$ cat config.mk
export PLATFORM = asap7
export DESIGN_NAME = noc_switch_allocator_flat
export DESIGN_NICKNAME = d
export VERILOG_FILES = /design/src/rtl/noc_switch_allocator_if.sv /design/src/rtl/noc_switch_allocator.sv /design/src/flat_wrapper.sv
export SDC_FILE = /design/constraint.sdc
export NUM_CORES = 1
export LEC_CHECK = 0
export BUFFER_PORTS_ARGS = -buffer_cell BUFx2_ASAP7_75t_R
export CAP_MARGIN = 40
export CELL_PAD_IN_SITES_DETAIL_PLACEMENT = 0
export CELL_PAD_IN_SITES_GLOBAL_PLACEMENT = 2
export CORE_UTILIZATION = 30
export CORNER = WC
export DETAILED_ROUTE_END_ITERATION = 10
export HOLD_SLACK_MARGIN = 8.0
export PLACE_DENSITY = 0.65
export SLEW_MARGIN = 10
export SYNTH_ARGS = -nofsm -noshare
export SYNTH_HDL_FRONTEND = slang
export SYNTH_SLANG_ARGS = --single-unit
$ cat constraint.sdc
# times in ps, capacitances in fF
create_clock -name clk -period 704 [get_ports clk]
set_input_delay 105.6 -clock clk [delete_from_list [all_inputs] [get_ports clk]]
set_output_delay 105.6 -clock clk [all_outputs]
set_load 1 [all_outputs]
$ cat src/rtl/noc_switch_allocator_if.sv
// Request/grant bundle between the router input FIFOs, the switch allocator
// and the crossbar. The allocator takes the slave side.
interface noc_switch_allocator_if #(
  parameter int NPORT  = 4,
  parameter int DEST_W = 2,
  parameter int CNT_W  = 3
);
  logic [NPORT-1:0]        req_valid;
  logic [NPORT*DEST_W-1:0] req_dest;
  logic [NPORT-1:0]        req_tail;
  logic [NPORT-1:0]        credit_ret;
  logic [NPORT-1:0]        grant;
  logic [NPORT-1:0]        xbar_valid;
  logic [NPORT*DEST_W-1:0] xbar_sel;
  logic [NPORT*CNT_W-1:0]  credit_avail;
  logic                    credit_err;

  modport master (
    output req_valid, req_dest, req_tail, credit_ret,
    input  grant, xbar_valid, xbar_sel, credit_avail, credit_err
  );

  modport slave (
    input  req_valid, req_dest, req_tail, credit_ret,
    output grant, xbar_valid, xbar_sel, credit_avail, credit_err
  );
endinterface

$ cat src/rtl/noc_switch_allocator.sv
// Per-output round-robin switch allocator with wormhole locking and
// credit-based flow control. Grants are combinational from registered
// state and same-cycle requests; all bookkeeping updates on the clock edge.
module noc_switch_allocator #(
  parameter int NPORT   = 4,
  parameter int DEST_W  = 2,
  parameter int CREDITS = 4,
  parameter int CNT_W   = 3
) (
  input logic                  clk,
  input logic                  rst,
  noc_switch_allocator_if.slave bus
);

  localparam logic [CNT_W-1:0] CRED_MAX = CNT_W'(CREDITS);

  logic [NPORT-1:0]        lock_vld;
  logic [DEST_W-1:0]       lock_src [NPORT];
  logic [DEST_W-1:0]       rr_ptr   [NPORT];
  logic [CNT_W-1:0]        cred     [NPORT];
  logic                    credit_err_q;

  logic [NPORT-1:0]        go;
  logic [NPORT*DEST_W-1:0] sel_flat;
  logic [NPORT-1:0]        grant_c;

  for (genvar j = 0; j < NPORT; j++) begin : g_out
    logic [NPORT-1:0]  elig;
    logic              found;
    logic [DEST_W-1:0] pick;
    logic [DEST_W-1:0] idx;

    // Eligibility mask (narrowed to the lock owner mid-packet), then a
    // round-robin search starting at the pointer; the index wraps naturally
    // because NPORT is a power of two.
    always_comb begin
      elig  = '0;
      found = 1'b0;
      pick  = '0;
      idx   = '0;
      for (int i = 0; i < NPORT; i++) begin
        elig[i] = bus.req_valid[i] && (bus.req_dest[i*DEST_W +: DEST_W] == DEST_W'(j));
      end
      if (lock_vld[j]) begin
        elig = elig & (NPORT'(1) << lock_src[j]);
      end
      for (int k = 0; k < NPORT; k++) begin
        idx = rr_ptr[j] + DEST_W'(k);
        if (!found && elig[idx]) begin
          found = 1'b1;
          pick  = idx;
        end
      end
    end

    // Only the registered count gates a grant; a same-cycle return does not.
    assign go[j] = found && (cred[j] != '0) && !rst;
    assign sel_flat[j*DEST_W +: DEST_W]    = go[j] ? pick : '0;
    assign bus.credit_avail[j*CNT_W +: CNT_W] = cred[j];
  end

  // Each input names one destination, so grant is a plain OR of winners.
  always_comb begin
    grant_c = '0;
    for (int j = 0; j < NPORT; j++) begin
      if (go[j]) grant_c[sel_flat[j*DEST_W +: DEST_W]] = 1'b1;
    end
  end

  assign bus.grant      = grant_c;
  assign bus.xbar_valid = go;
  assign bus.xbar_sel   = sel_flat;
  assign bus.credit_err = credit_err_q;

  // Lock, pointer and credit bookkeeping per output; pointer moves only on tails.
  always_ff @(posedge clk or posedge rst) begin
    if (rst) begin
      lock_vld     <= '0;
      credit_err_q <= 1'b0;
      for (int j = 0; j < NPORT; j++) begin
        lock_src[j] <= '0;
        rr_ptr[j]   <= '0;
        cred[j]     <= CRED_MAX;
      end
    end else begin
      for (int j = 0; j < NPORT; j++) begin
        if (go[j]) begin
          if (bus.req_tail[sel_flat[j*DEST_W +: DEST_W]]) begin
            lock_vld[j] <= 1'b0;
            rr_ptr[j]   <= sel_flat[j*DEST_W +: DEST_W] + DEST_W'(1);
          end else begin
            lock_vld[j] <= 1'b1;
            lock_src[j] <= sel_flat[j*DEST_W +: DEST_W];
          end
        end
        if (bus.credit_ret[j] && !go[j] && (cred[j] == CRED_MAX)) begin
          credit_err_q <= 1'b1;
        end else begin
          cred[j] <= cred[j] - CNT_W'(go[j]) + CNT_W'(bus.credit_ret[j]);
        end
      end
    end
  end

endmodule

$ cat src/flat_wrapper.sv
// flat-port wrapper written by rule: the top's interface ports become plain ports
module noc_switch_allocator_flat 
#(
  parameter int NPORT   = 4,
  parameter int DEST_W  = 2,
  parameter int CREDITS = 4,
  parameter int CNT_W   = 3
)
  (clk, rst, bus_req_valid, bus_req_dest, bus_req_tail, bus_credit_ret, bus_grant, bus_xbar_valid, bus_xbar_sel, bus_credit_avail, bus_credit_err);
  noc_switch_allocator_if #(.NPORT(NPORT), .DEST_W(DEST_W), .CNT_W(CNT_W)) bus_i ();
  input logic clk;
  input logic rst;
  input wire logic [$bits(bus_i.req_valid)-1:0] bus_req_valid;
  input wire logic [$bits(bus_i.req_dest)-1:0] bus_req_dest;
  input wire logic [$bits(bus_i.req_tail)-1:0] bus_req_tail;
  input wire logic [$bits(bus_i.credit_ret)-1:0] bus_credit_ret;
  output wire logic [$bits(bus_i.grant)-1:0] bus_grant;
  output wire logic [$bits(bus_i.xbar_valid)-1:0] bus_xbar_valid;
  output wire logic [$bits(bus_i.xbar_sel)-1:0] bus_xbar_sel;
  output wire logic [$bits(bus_i.credit_avail)-1:0] bus_credit_avail;
  output wire logic [$bits(bus_i.credit_err)-1:0] bus_credit_err;
  assign bus_i.req_valid = bus_req_valid;
  assign bus_i.req_dest = bus_req_dest;
  assign bus_i.req_tail = bus_req_tail;
  assign bus_i.credit_ret = bus_credit_ret;
  assign bus_grant = bus_i.grant;
  assign bus_xbar_valid = bus_i.xbar_valid;
  assign bus_xbar_sel = bus_i.xbar_sel;
  assign bus_credit_avail = bus_i.credit_avail;
  assign bus_credit_err = bus_i.credit_err;
  noc_switch_allocator #(.NPORT(NPORT), .DEST_W(DEST_W), .CREDITS(CREDITS), .CNT_W(CNT_W)) u_core (.clk(clk), .rst(rst), .bus(bus_i));
endmodule
* Yosys cells after proc, flatten, opt, wreduce, memory -nomap -nowiden
Cells that the tools add are included.
Storage, ports and cells: bits in registers 33, output and inout bits 29, word-level logic and storage cells 278
Operators by class: add/subtract/negate cells 24, order comparisons 24, equal/unequal tests 16, shift operators 4, multiplexer cells 100, bitwise logic cells 11, reduce and logical (&&, ||, !) cells 82
Operators by type and width (number):
- 2-bit by 3-bit less-than comparator with 1-bit output (second input constant) | 20
- 1-bit logical AND | 48
- 1-bit two-way mux | 48
- 1-bit binary-select mux with 2-bit select | 20
- 2-bit two-way mux | 20
- 4-bit two-way mux | 8
- 1-bit zero test | 17
- 2-bit by 1-bit adder with 2-bit output (second input constant) | 8
- 2-bit adder (second input constant) | 8
- 4-bit AND | 4
- 2-bit == test (second input constant) | 8
- 2-bit AND reduction | 8
- 1-bit by 2-bit << shifter with 4-bit output (first input constant) | 4
- 3-bit by 1-bit adder with 3-bit output | 4
- 3-bit == test (second input constant) | 4
- 4-bit OR | 3
- 3-bit nonzero test | 4
- 3-bit by 1-bit subtractor with 3-bit output | 4
- 1-bit demux with 2-bit select | 4
- 2-bit by 1-bit == test with 1-bit output (second input constant) | 4
- 2-bit by 1-bit >= comparator with 1-bit output (second input constant) | 4
- 2-bit zero test | 4
- 1-bit inverter | 4
- 4-bit nonzero test | 1

* Longest topological paths before layout
Gate-level depths: netlist of run 1.
word-level depth 30, gate-level depth with buffers 12, gate-level depth less buffers 10

* Worst setup path after synthesis of run 1
OpenSTA, ideal clock, no wires.
path type in2reg, from input port rst, to register u_core.cred, in the netlist u_core.bus.credit_avail[2], library setup time 37.8 ps, data arrival time 610.0 ps, data required time 666.2 ps, setup slack 56.2 ps, stages 9, cell sequence BUFx2 INVx1 OA21x2 NOR2x1 OAI21x1 FAx1 XNOR2x2 XNOR2x2 NAND2x1
On the way: cells in the longest elaborated chain, start to end 5
RTL lines:
- from (decl) | RTL line flat_wrapper.sv:12 | input logic rst;
- 1-bit zero test * | RTL line noc_switch_allocator.sv:57 | assign go[j] = found && (cred[j] != '0) && !rst;
- 1-bit logical AND * | RTL line noc_switch_allocator.sv:57
- parallel branches: the longest is 3 deep, another holds 3-bit by 1-bit subtractor with 3-bit output
- to (signal, indexed assignment) | RTL line noc_switch_allocator.sv:99 | cred[j] <= cred[j] - CNT_W'(go[j]) + CNT_W'(bus.credit_ret[j]);
- to (decl) | RTL line noc_switch_allocator.sv:20 | logic [CNT_W-1:0] cred [NPORT];
Every way passes the cells marked *. A chain may end at the register's enable or synchronous reset.

* Worst setup path in the final report of run 1
from register u_core.lock_src[7] (netlist bit), to output port bus_grant[1]
On the way: cells in the longest elaborated chain, start to end 29
RTL lines:
- from (decl) | RTL line noc_switch_allocator.sv:18 | logic [DEST_W-1:0] lock_src [NPORT];
- from (signal, indexed assignment) | RTL line noc_switch_allocator.sv:93 | lock_src[j] <= sel_flat[j*DEST_W +: DEST_W];
- 1-bit by 2-bit << shifter with 4-bit output * | RTL line noc_switch_allocator.sv:45 | elig = elig & (NPORT'(1) << lock_src[j]);
- 4-bit AND * | RTL line noc_switch_allocator.sv:45
- 4-bit two-way mux * | RTL line noc_switch_allocator.sv:44 | if (lock_vld[j]) begin
- 1-bit binary-select mux with 2-bit select | RTL line noc_switch_allocator.sv:49 | if (!found && elig[idx]) begin
- 1-bit two-way mux (not written as such) | RTL line noc_switch_allocator.sv:49
- 1-bit two-way mux | RTL line noc_switch_allocator.sv:49
- 1-bit zero test | RTL line noc_switch_allocator.sv:49
- 1-bit logical AND | RTL line noc_switch_allocator.sv:49
- [13 not listed]
- 1-bit demux with 2-bit select | RTL line noc_switch_allocator.sv:66 | if (go[j]) grant_c[sel_flat[j*DEST_W +: DEST_W]] = 1'b1;
- 4-bit two-way mux * | RTL line noc_switch_allocator.sv:66
- 4-bit OR (no source line)
- 4-bit two-way mux * | RTL line noc_switch_allocator.sv:66
- 4-bit OR (no source line)
- 4-bit two-way mux * | RTL line noc_switch_allocator.sv:66
- 4-bit OR (no source line)
- 4-bit two-way mux * | RTL line noc_switch_allocator.sv:66
- to (decl) | RTL line flat_wrapper.sv:17 | output wire logic [$bits(bus_i.grant)-1:0] bus_grant;
Every way passes the cells marked *; elsewhere a longest branch is shown, timed or not. The select of a mux whose other input is x is not followed.

==> impl_metrics.py, run 1 <==
metrics = {
    "outcome": {
        "status": "complete, no violations",
    },
    "layout": {
        "syn_to_final_growth_pct": 21.5,
        "final_cell_area_um2": 59.0,
        "antennaDiodeCount": 0,
        "fin_cells": 605,
        "drive_gt1_frac": 0.359,
        "finish.net_count": 535,
    },
    "die": {
        "start_util": 0.308,
        "fp.dieH_um": 14.7,
        "num_io_pins": 51,
        "die_x_um": 14.7,
        "coreArea_um2": 158,
        "rows": 46,
        "die-area_um2": 217,
    },
    "detailed_routing": {
        "vias": 4208,
        "viasPerCell": 6.96,
        "drc": 0,
        "drtPass1Iterations": 4,
        "dr.first_iter.drc_count": 91,
        "antenna_left": 0,
        "wire_per_inst_um": 2.14,
        "drt_wl_total_um": 1290,
    },
    "clock_network": {
        "cts_root_buf": "BUFx4",
        "clock_path_buffers": 2,
        "cts-buffers-inserted": 5,
        "worstSkewPairLatency_ps": 84,
        "htree_levels": 2,
        "cts.sinks": 33,
        "cts_hold_buffers": 0,
        "cts_tree": "built",
        "path_clk_slew_ps": 32,
    },
    "min_path": {
        "hold_start": "bus_req_tail[2]",
        "holdPathStages": 2,
        "hold_path_class": "input pin to flip-flop",
    },
    "timing": {
        "worstMarginPinSlew_ps": 173,
        "final_hold_viol_count": 0,
        "setup_viol_count_final": 0,
        "final.setup_skew_ps": 6.50,
        "fin_ws_ps": 11.9,
        "maxSlewHeadroom": 0.461,
        "fmax_mhz": 1440,
        "setup-tns-final_ps": 0,
        "slew_violations": 0,
        "min_period_ps": 692,
        "period_share": 0.983,
        "rsz0062_at_grt": "true",
    },
    "synth": {
        "synth_top_area_frac": 0.258,
        "yosysUniqueCellTypes": 45,
        "synth_cells": 402,
        "ys_async_sr_fraction": 1.00,
        "yosysSeqAreaShare": 0.258,
        "synth-seq-cells": 33,
        "avgSynthCellArea_um2": 0.121,
        "yosysTopAreaCell": "DFFASRHQNx1",
        "yosys_warnings": 1,
        "synthFlopType": "DFFASRHQNx1",
        "syn_area_um2": 48.6,
        "synthTopCellsByCount": "59 x INVx1, 39 x AO21x1, 33 x DFFASRHQNx1",
        "synthTopCellsByArea": "DFFASRHQNx1 26%, AO21x1 7.0%, INVx1 5.3%",
        "yosys.cell_count.top_type": "INVx1",
    },
    "placed_design": {
        "dp_slack_ps": 49.5,
        "dp_hpwl_um": 1020,
        "dpl_cell_area_um2": 55.6,
        "post-place-cells": 569,
        "portBuffers": 50,
        "gp_congestion": 0.587,
    },
    "critical_path": {
        "end_kind": "primary output",
        "critical_path.max_fanout": 5,
        "reg2reg_depth": 11,
        "startpoint": "u_core.lock_src[7]",
        "critPathKind": "flip-flop to primary output",
        "rr_startpoint": "u_core.lock_src[3]",
        "cp_data_required_time_ps": 598,
        "cp-start-kind": "flip-flop",
        "cp.arrival_ps": 586,
    },
    "global_route": {
        "grt-ovfl-total": 0,
        "grt.busiest_layer": "M2",
        "grt_pass1_vias": 3828,
        "grt_pass1_wl_um": 1970,
        "use_m4": 0.0263,
        "grt_use_m3": 0.146,
        "grt_use_total": 0.0736,
        "grtUsagem2": 0.168,
        "grt_max_degree": 34,
    },
    "power": {
        "power_density_mw_per_mm2": 5370,
        "ir_drop_mv": 1.16,
        "power_mw": 0.317,
        "leakagePower_nw": 627,
    },
    "run": {
        "max_cap_violations": 0,
    },
}
## through the flow
stage	hold WS, ps	util
final	82.1	0.374
after global routing	78.4	0.374
after CTS	80.2	0.365
after detailed placement	94.1	0.353
after global placement	93.9	0.353
after floorplan	89.1	-
## cell usage in the layout, fill, tap and decap left out, types with 4 or more instances in the layout
master and n:
NAND3x1 5, BUFx3 9, AO21x1 38, NAND2x1 27, OA211x2 8, XNOR2x2 6
OR2x2 6, OR3x1 10, AO32x1 6, TIEHIx1 33, DFFASRHQNx1 33, INVx2 7
BUFx2 74, OR4x1 4, NOR2x1 17, INVx1 54, AOI21x1 19, AO31x2 4
OAI21x1 11, BUFx4 5, AND4x1 10, AOI22x1 5, AO22x1 5, OA21x2 19
AOI211x1 5, AO221x1 12, AND2x2 23, AND3x1 27
## logic make-up (layout without fill, tap and decap cells)
family / Yosys count / in the layout / share of synthesized area
buffers and inverters: 75 / 153 / 0.0817
AND/OR/NAND/NOR: 138 / 139 / 0.269
AO/OA/AOI/OAI: 146 / 146 / 0.360
XOR/XNOR: 8 / 8 / 0.0264
adder cells (fa/ha/maj): 1 / 1 / 0.00420
other: 1 / 33 / 0.000901
flip-flops: 33 / 33 / 0.258
## per-layer routing
layer / vias to the layer above / routed length (um)
M1: 1630 / -
M2: 2351 / 525
M3: 192 / 638
M4: 35 / 95
M5: 0 / 33
M6: 0 / 0
M7: - / 0
## critical path: stages (launching register included)
cell	delay (ps)
DFFASRHQNx1	120
AO21x1	54
BUFx3	33
AND2x2	38
OR4x1	59
AND3x2	37
AND2x4	37
AO222x2	61
AO21x1	34
BUFx2	30
## worst paths after layout
| path | slack [ps] | endpoint |
|---|---|---|
| max reg2reg | 73 | u_core.lock_src[3] |
| max | 12 | bus_grant[1] |
| min | 82 | u_core.rr_ptr[3] |
| min in group asynchronous | 112 | u_core.bus.credit_avail[0] |
| min reg2reg | 95 | u_core.rr_ptr[2] |
| max in group asynchronous | 493 | u_core.bus.credit_avail[5] |
## timing repair
action,in CTS,in global routing
gates cloned,0,1
pin swaps,0,6
setup buffers,10,17
endpoints found under the setup margin,4,4
gates resized for setup,3,10
## report_power, final
group          leakage [nW]  switching [mW]  total (mW)  internal, mW
Clock                  17.7          0.0162      0.0366        0.0204
Combinational           528          0.0898       0.181        0.0904
Sequential             81.2          0.0278      0.0993        0.0714
Total                   627           0.134       0.317         0.182
## registers in the layout, indices dropped and copies added, names as in the netlist
name / flops
u_core.lock_src: 8
u_core.bus.credit_avail: 12
u_core.lock_vld: 4
u_core.bus.credit_err: 1
u_core.rr_ptr: 8
## cell type report
type	count	area [um^2]
fillers	875	98.6
inverters	63	2.96
flip-flops and latches	33	12.5
repair buffers	82	6.11
tie cells	33	1.44
well taps	92	2.68
multi-input cells	294	32.3
clock buffers	8	0.991
Power figures use the tool's default switching activity.
==> inputs of run 2 (changes only) <==
RECOVER_POWER = 25   (was unset)
==> run 2 against run 1 <==
- sequential power about the same
- count of clock-buffer cells in the layout stayed put
- non-clock buffer count did not move
- critical path depth unchanged
- hold slack got worse by 0.072 ps
- maximum frequency fell by 0.15%
==> impl_metrics.py, run 2 (synthesis results as in run 1) <==
metrics = {
    "power": {
        "ir_drop_mv": 1.16,
        "power_density_mw_per_mm2": 5370,
        "leakagePower_nw": 626,
    },
    "detailed_routing": {
        "drtPass1Iterations": 4,
        "viasPerCell": 6.99,
        "antenna_left": 0,
        "drt_wl_total_um": 1290,
        "wire_per_inst_um": 2.14,
        "vias": 4231,
        "drc": 0,
        "dr.first_iter.drc_count": 89,
    },
    "global_route": {
        "grt_pass1_vias": 3828,
        "grt-ovfl-total": 0,
        "grt_use_total": 0.0736,
        "grt_max_degree": 34,
        "grt_pass1_wl_um": 1970,
    },
    "min_path": {
        "hold_path_class": "input pin to flip-flop",
        "hold_start": "bus_req_tail[2]",
        "holdPathStages": 2,
    },
    "critical_path": {
        "cp_data_required_time_ps": 598,
        "r2r_end": "u_core.lock_src[3]",
        "rr_startpoint": "u_core.lock_src[3]",
        "startpoint": "u_core.lock_src[7]",
        "cp.arrival_ps": 587,
        "end_kind": "primary output",
        "critPathCapture": "bus_grant[1]",
        "critPathKind": "flip-flop to primary output",
        "critical_path.max_fanout": 5,
        "cp-start-kind": "flip-flop",
        "reg2reg_depth": 11,
        "r2r_slack_ps": 73,
    },
    "timing": {
        "min_period_ps": 693,
        "fmax_mhz": 1440,
        "setup_viol_count_final": 0,
        "slew_violations": 0,
        "period_share": 0.984,
        "holdWs_ps": 82.1,
        "final_hold_viol_count": 0,
        "rsz0062_at_grt": "true",
        "worstMarginPinSlew_ps": 255,
        "final.setup_skew_ps": 6.53,
        "maxSlewHeadroom": 0.202,
    },
    "outcome": {
        "status": "complete, no violations",
    },
    "die": {
        "die_x_um": 14.7,
        "num_io_pins": 51,
        "coreArea_um2": 158,
        "die-area_um2": 217,
        "rows": 46,
        "start_util": 0.308,
        "fp.dieH_um": 14.7,
    },
    "clock_network": {
        "cts_hold_buffers": 0,
        "htree_levels": 2,
        "cts-buffers-inserted": 5,
        "worstSkewPairLatency_ps": 84,
        "cts_root_buf": "BUFx4",
        "cts.sinks": 33,
        "clock_path_buffers": 2,
        "cts_tree": "built",
        "path_clk_slew_ps": 32,
    },
    "placed_design": {
        "post-place-cells": 569,
        "portBuffers": 50,
        "gp_congestion": 0.587,
        "dp_hpwl_um": 1020,
    },
    "layout": {
        "syn_to_final_growth_pct": 21.5,
        "final_common_cell": "BUFx2",
        "largest_register_ffs": 12,
        "fin_cells": 605,
        "final_cell_mix": "75 x BUFx2, 55 x INVx1, 38 x AO21x1",
        "drive_gt1_frac": 0.357,
        "finish.net_count": 535,
        "fillers": 877,
        "antennaDiodeCount": 0,
    },
    "run": {
        "max_cap_violations": 0,
    },
}
[run 2: power by group]
part | internal, mW | switching, mW
clock network | 0.0204 | 0.0162
registers | 0.0714 | 0.0279
logic | 0.0904 | 0.0898
[run 2: final cells by class]
class	count	area, um^2	share of cell area
tie cells	33	1.44	0.0245
clock buffers	8	0.991	0.0168
flip-flops and latches	33	12.5	0.212
inverters	63	2.95	0.0499
repair buffers	82	6.09	0.103
multi-input cells	294	32.3	0.548
well taps	92	2.68	0.0455
[run 2: metrics by stage]
step | power, mW | TNS, ps | utilization | area [um^2] | setup slack (ps)
6_report | 0.317 | 0 | 0.374 | 59.0 | 10.9
5_1_grt | 0.332 | -15.8 | 0.374 | 59.0 | -7.25
4_1_cts | 0.311 | 0 | 0.365 | 57.5 | 1.45
3_5_place_dp | 0.266 | 0 | 0.353 | 55.6 | 49.5
3_3_place_gp | 0.266 | 0 | 0.353 | 55.6 | 53.8
2_1_floorplan | 0.234 | 0 | - | 50.0 | 56.2
[run 2: timing repair]
item / CTS / global route
endpoints found under the setup margin: 4 / 4
cloned: 0 / 1
setup buffers: 10 / 17
gates resized for setup: 3 / 10
hold endpoints to repair: 0 / 0
pin swaps: 0 / 6
[run 2: how the worst min path moves through the flow]
stage	end
finish	u_core.rr_ptr[3]
global route	u_core.rr_ptr[3]
CTS	u_core.rr_ptr[3]
detailed placement	u_core.rr_ptr[2]
global placement	u_core.rr_ptr[2]
floorplan	u_core.rr_ptr[2]
[run 2: layer usage]
metal,vias to the layer above,global-route usage,wire length (um)
M7,-,0,0
M6,0,0,0
M5,0,0.0181,33
M4,33,0.0263,93
M3,194,0.146,632
M2,2374,0.168,535
M1,1630,-,-
[run 2: critical path, stage by stage, from the launching register on]
cell	delay, ps
DFFASRHQNx1	121
AO21x1	55
BUFx3	34
AND2x2	37
OR4x1	58
AND3x2	37
AND2x4	36
AO222x2	61
AO21x1	34
BUFx2	30
==> inputs of run 3 (changes only) <==
CELL_PAD_IN_SITES_DETAIL_PLACEMENT = 2   (was 0)
==> run 3 against run 2 <==
- cell count unchanged
- hold slack worse by 0.29 ps
- power up 0.46%
- critical path type unchanged
- largest cell class unchanged
==> impl_metrics.py, run 3 (synthesis results as in run 1) <==
metrics = {
    "outcome": {
        "status": "complete, no violations",
    },
    "layout": {
        "syn_to_final_growth_pct": 21.8,
        "antennaDiodeCount": 0,
        "drive_gt1_frac": 0.361,
        "fin_cells": 605,
        "final_common_cell": "BUFx2",
        "fin_util": 0.375,
        "largest_register_ffs": 12,
        "finish.net_count": 535,
        "multi_input_area_um2": 32.4,
        "fillers": 1029,
        "final_cell_mix": "73 x BUFx2, 55 x INVx1, 37 x AO21x1",
        "seqCellArea_um2": 12.5,
    },
    "die": {
        "die_x_um": 14.7,
        "num_io_pins": 51,
        "fp.dieH_um": 14.7,
        "coreArea_um2": 158,
        "die-area_um2": 217,
        "start_util": 0.308,
        "rows": 46,
    },
    "detailed_routing": {
        "drt_wl_total_um": 1390,
        "drtPass1Iterations": 4,
        "wl_m3_um": 694,
        "top_layer_used": "M5",
        "route.m4.wl_um": 79,
        "vias": 4307,
        "antenna_left": 0,
        "viasPerCell": 7.12,
        "wire_per_inst_um": 2.29,
        "drc": 0,
        "wl_m2_um": 577,
        "dr.first_iter.drc_count": 114,
    },
    "timing": {
        "slew_violations": 0,
        "fin_ws_ps": 18.2,
        "setup-tns-final_ps": 0,
        "min_period_ps": 686,
        "final.setup_skew_ps": 6.13,
        "setup_viol_count_final": 0,
        "rsz0062_at_grt": "true",
        "maxSlewHeadroom": 0.201,
        "period_share": 0.974,
        "final_hold_viol_count": 0,
        "worstMarginPinSlew_ps": 256,
        "fmax_mhz": 1460,
        "holdWs_ps": 81.8,
    },
    "clock_network": {
        "cts_hold_buffers": 0,
        "worstSkewPairLatency_ps": 84,
        "cts.sinks": 33,
        "path_clk_slew_ps": 32,
        "cts-buffers-inserted": 5,
        "clock_path_buffers": 2,
        "htree_levels": 2,
        "cts_root_buf": "BUFx4",
        "cts_tree": "built",
    },
    "critical_path": {
        "critical_path.max_fanout": 5,
        "end_kind": "primary output",
        "cp_data_required_time_ps": 598,
        "critPathKind": "flip-flop to primary output",
        "cp.arrival_ps": 580,
        "cp-start-kind": "flip-flop",
    },
    "power": {
        "power_density_mw_per_mm2": 5380,
        "ir_drop_mv": 1.10,
        "leakagePower_nw": 628,
    },
    "global_route": {
        "grt_use_total": 0.0789,
        "grt_pass1_vias": 4044,
        "grt_pass1_wl_um": 2130,
        "grt-ovfl-total": 0,
        "grt_max_degree": 34,
    },
    "placed_design": {
        "portBuffers": 50,
        "post-place-cells": 569,
        "dp_hpwl_um": 1100,
        "gp_congestion": 0.587,
        "dp_slack_ps": 41.9,
    },
    "min_path": {
        "hold_path_class": "input pin to flip-flop",
    },
    "run": {
        "max_cap_violations": 0,
    },
}
[run 3: layer usage]
layer | vias up | GRT usage
M1 | 1628 | -
M2 | 2472 | 0.181
M3 | 175 | 0.163
M4 | 32 | 0.0196
M5 | 0 | 0.0183
M6 | 0 | 0
M7 | - | 0
[run 3: repair_timing]
action / 4_1_cts / 5_1_grt
pin swaps: 0 / 13
setup buffers: 10 / 18
setup endpoints to repair: 4 / 4
gates resized for setup: 4 / 14
[run 3: final timing paths]
kind                                     from  slack [ps]                    endpoint  cells after the start
max                        u_core.lock_src[3]          18                bus_grant[0]                      8
min                           bus_req_tail[2]          82            u_core.rr_ptr[3]                      2
max reg2reg                u_core.lock_src[4]          85          u_core.lock_vld[1]                     11
min reg2reg                  u_core.rr_ptr[2]          94            u_core.rr_ptr[2]                      1
max in group asynchronous                 rst         444  u_core.bus.credit_avail[8]                      3
min in group asynchronous                 rst         140  u_core.bus.credit_avail[1]                      3
[run 3: per-stage QoR]
stage / power (mW) / cell area (um^2)
2_1_floorplan: 0.234 / 50.0
3_3_place_gp: 0.266 / 55.6
3_5_place_dp: 0.268 / 55.6
4_1_cts: 0.313 / 57.5
5_1_grt: 0.334 / 59.2
6_report: 0.318 / 59.2
[run 3: cell type report]
| cell class | instances | area share |
|---|---|---|
| well taps | 92 | 0.0453 |
| inverters | 63 | 0.0498 |
| flip-flops and latches | 33 | 0.211 |
| clock buffers | 8 | 0.0168 |
| multi-input cells | 293 | 0.547 |
| tie cells | 33 | 0.0244 |
| repair buffers | 83 | 0.105 |
[run 3: critical path: stages, from the launching register on]
cell	delay [ps]
DFFASRHQNx1	112
BUFx3	44
OA21x2	43
OA21x2	42
AO21x2	48
AO221x2	68
AO33x2	64
AO221x1	47
BUFx3	29
[run 3: power breakdown]
part	switching [mW]	internal, mW	total (mW)
clock network	0.0164	0.0204	0.0368
registers	0.0282	0.0714	0.0997
logic	0.0914	0.0897	0.182
total	0.136	0.182	0.318
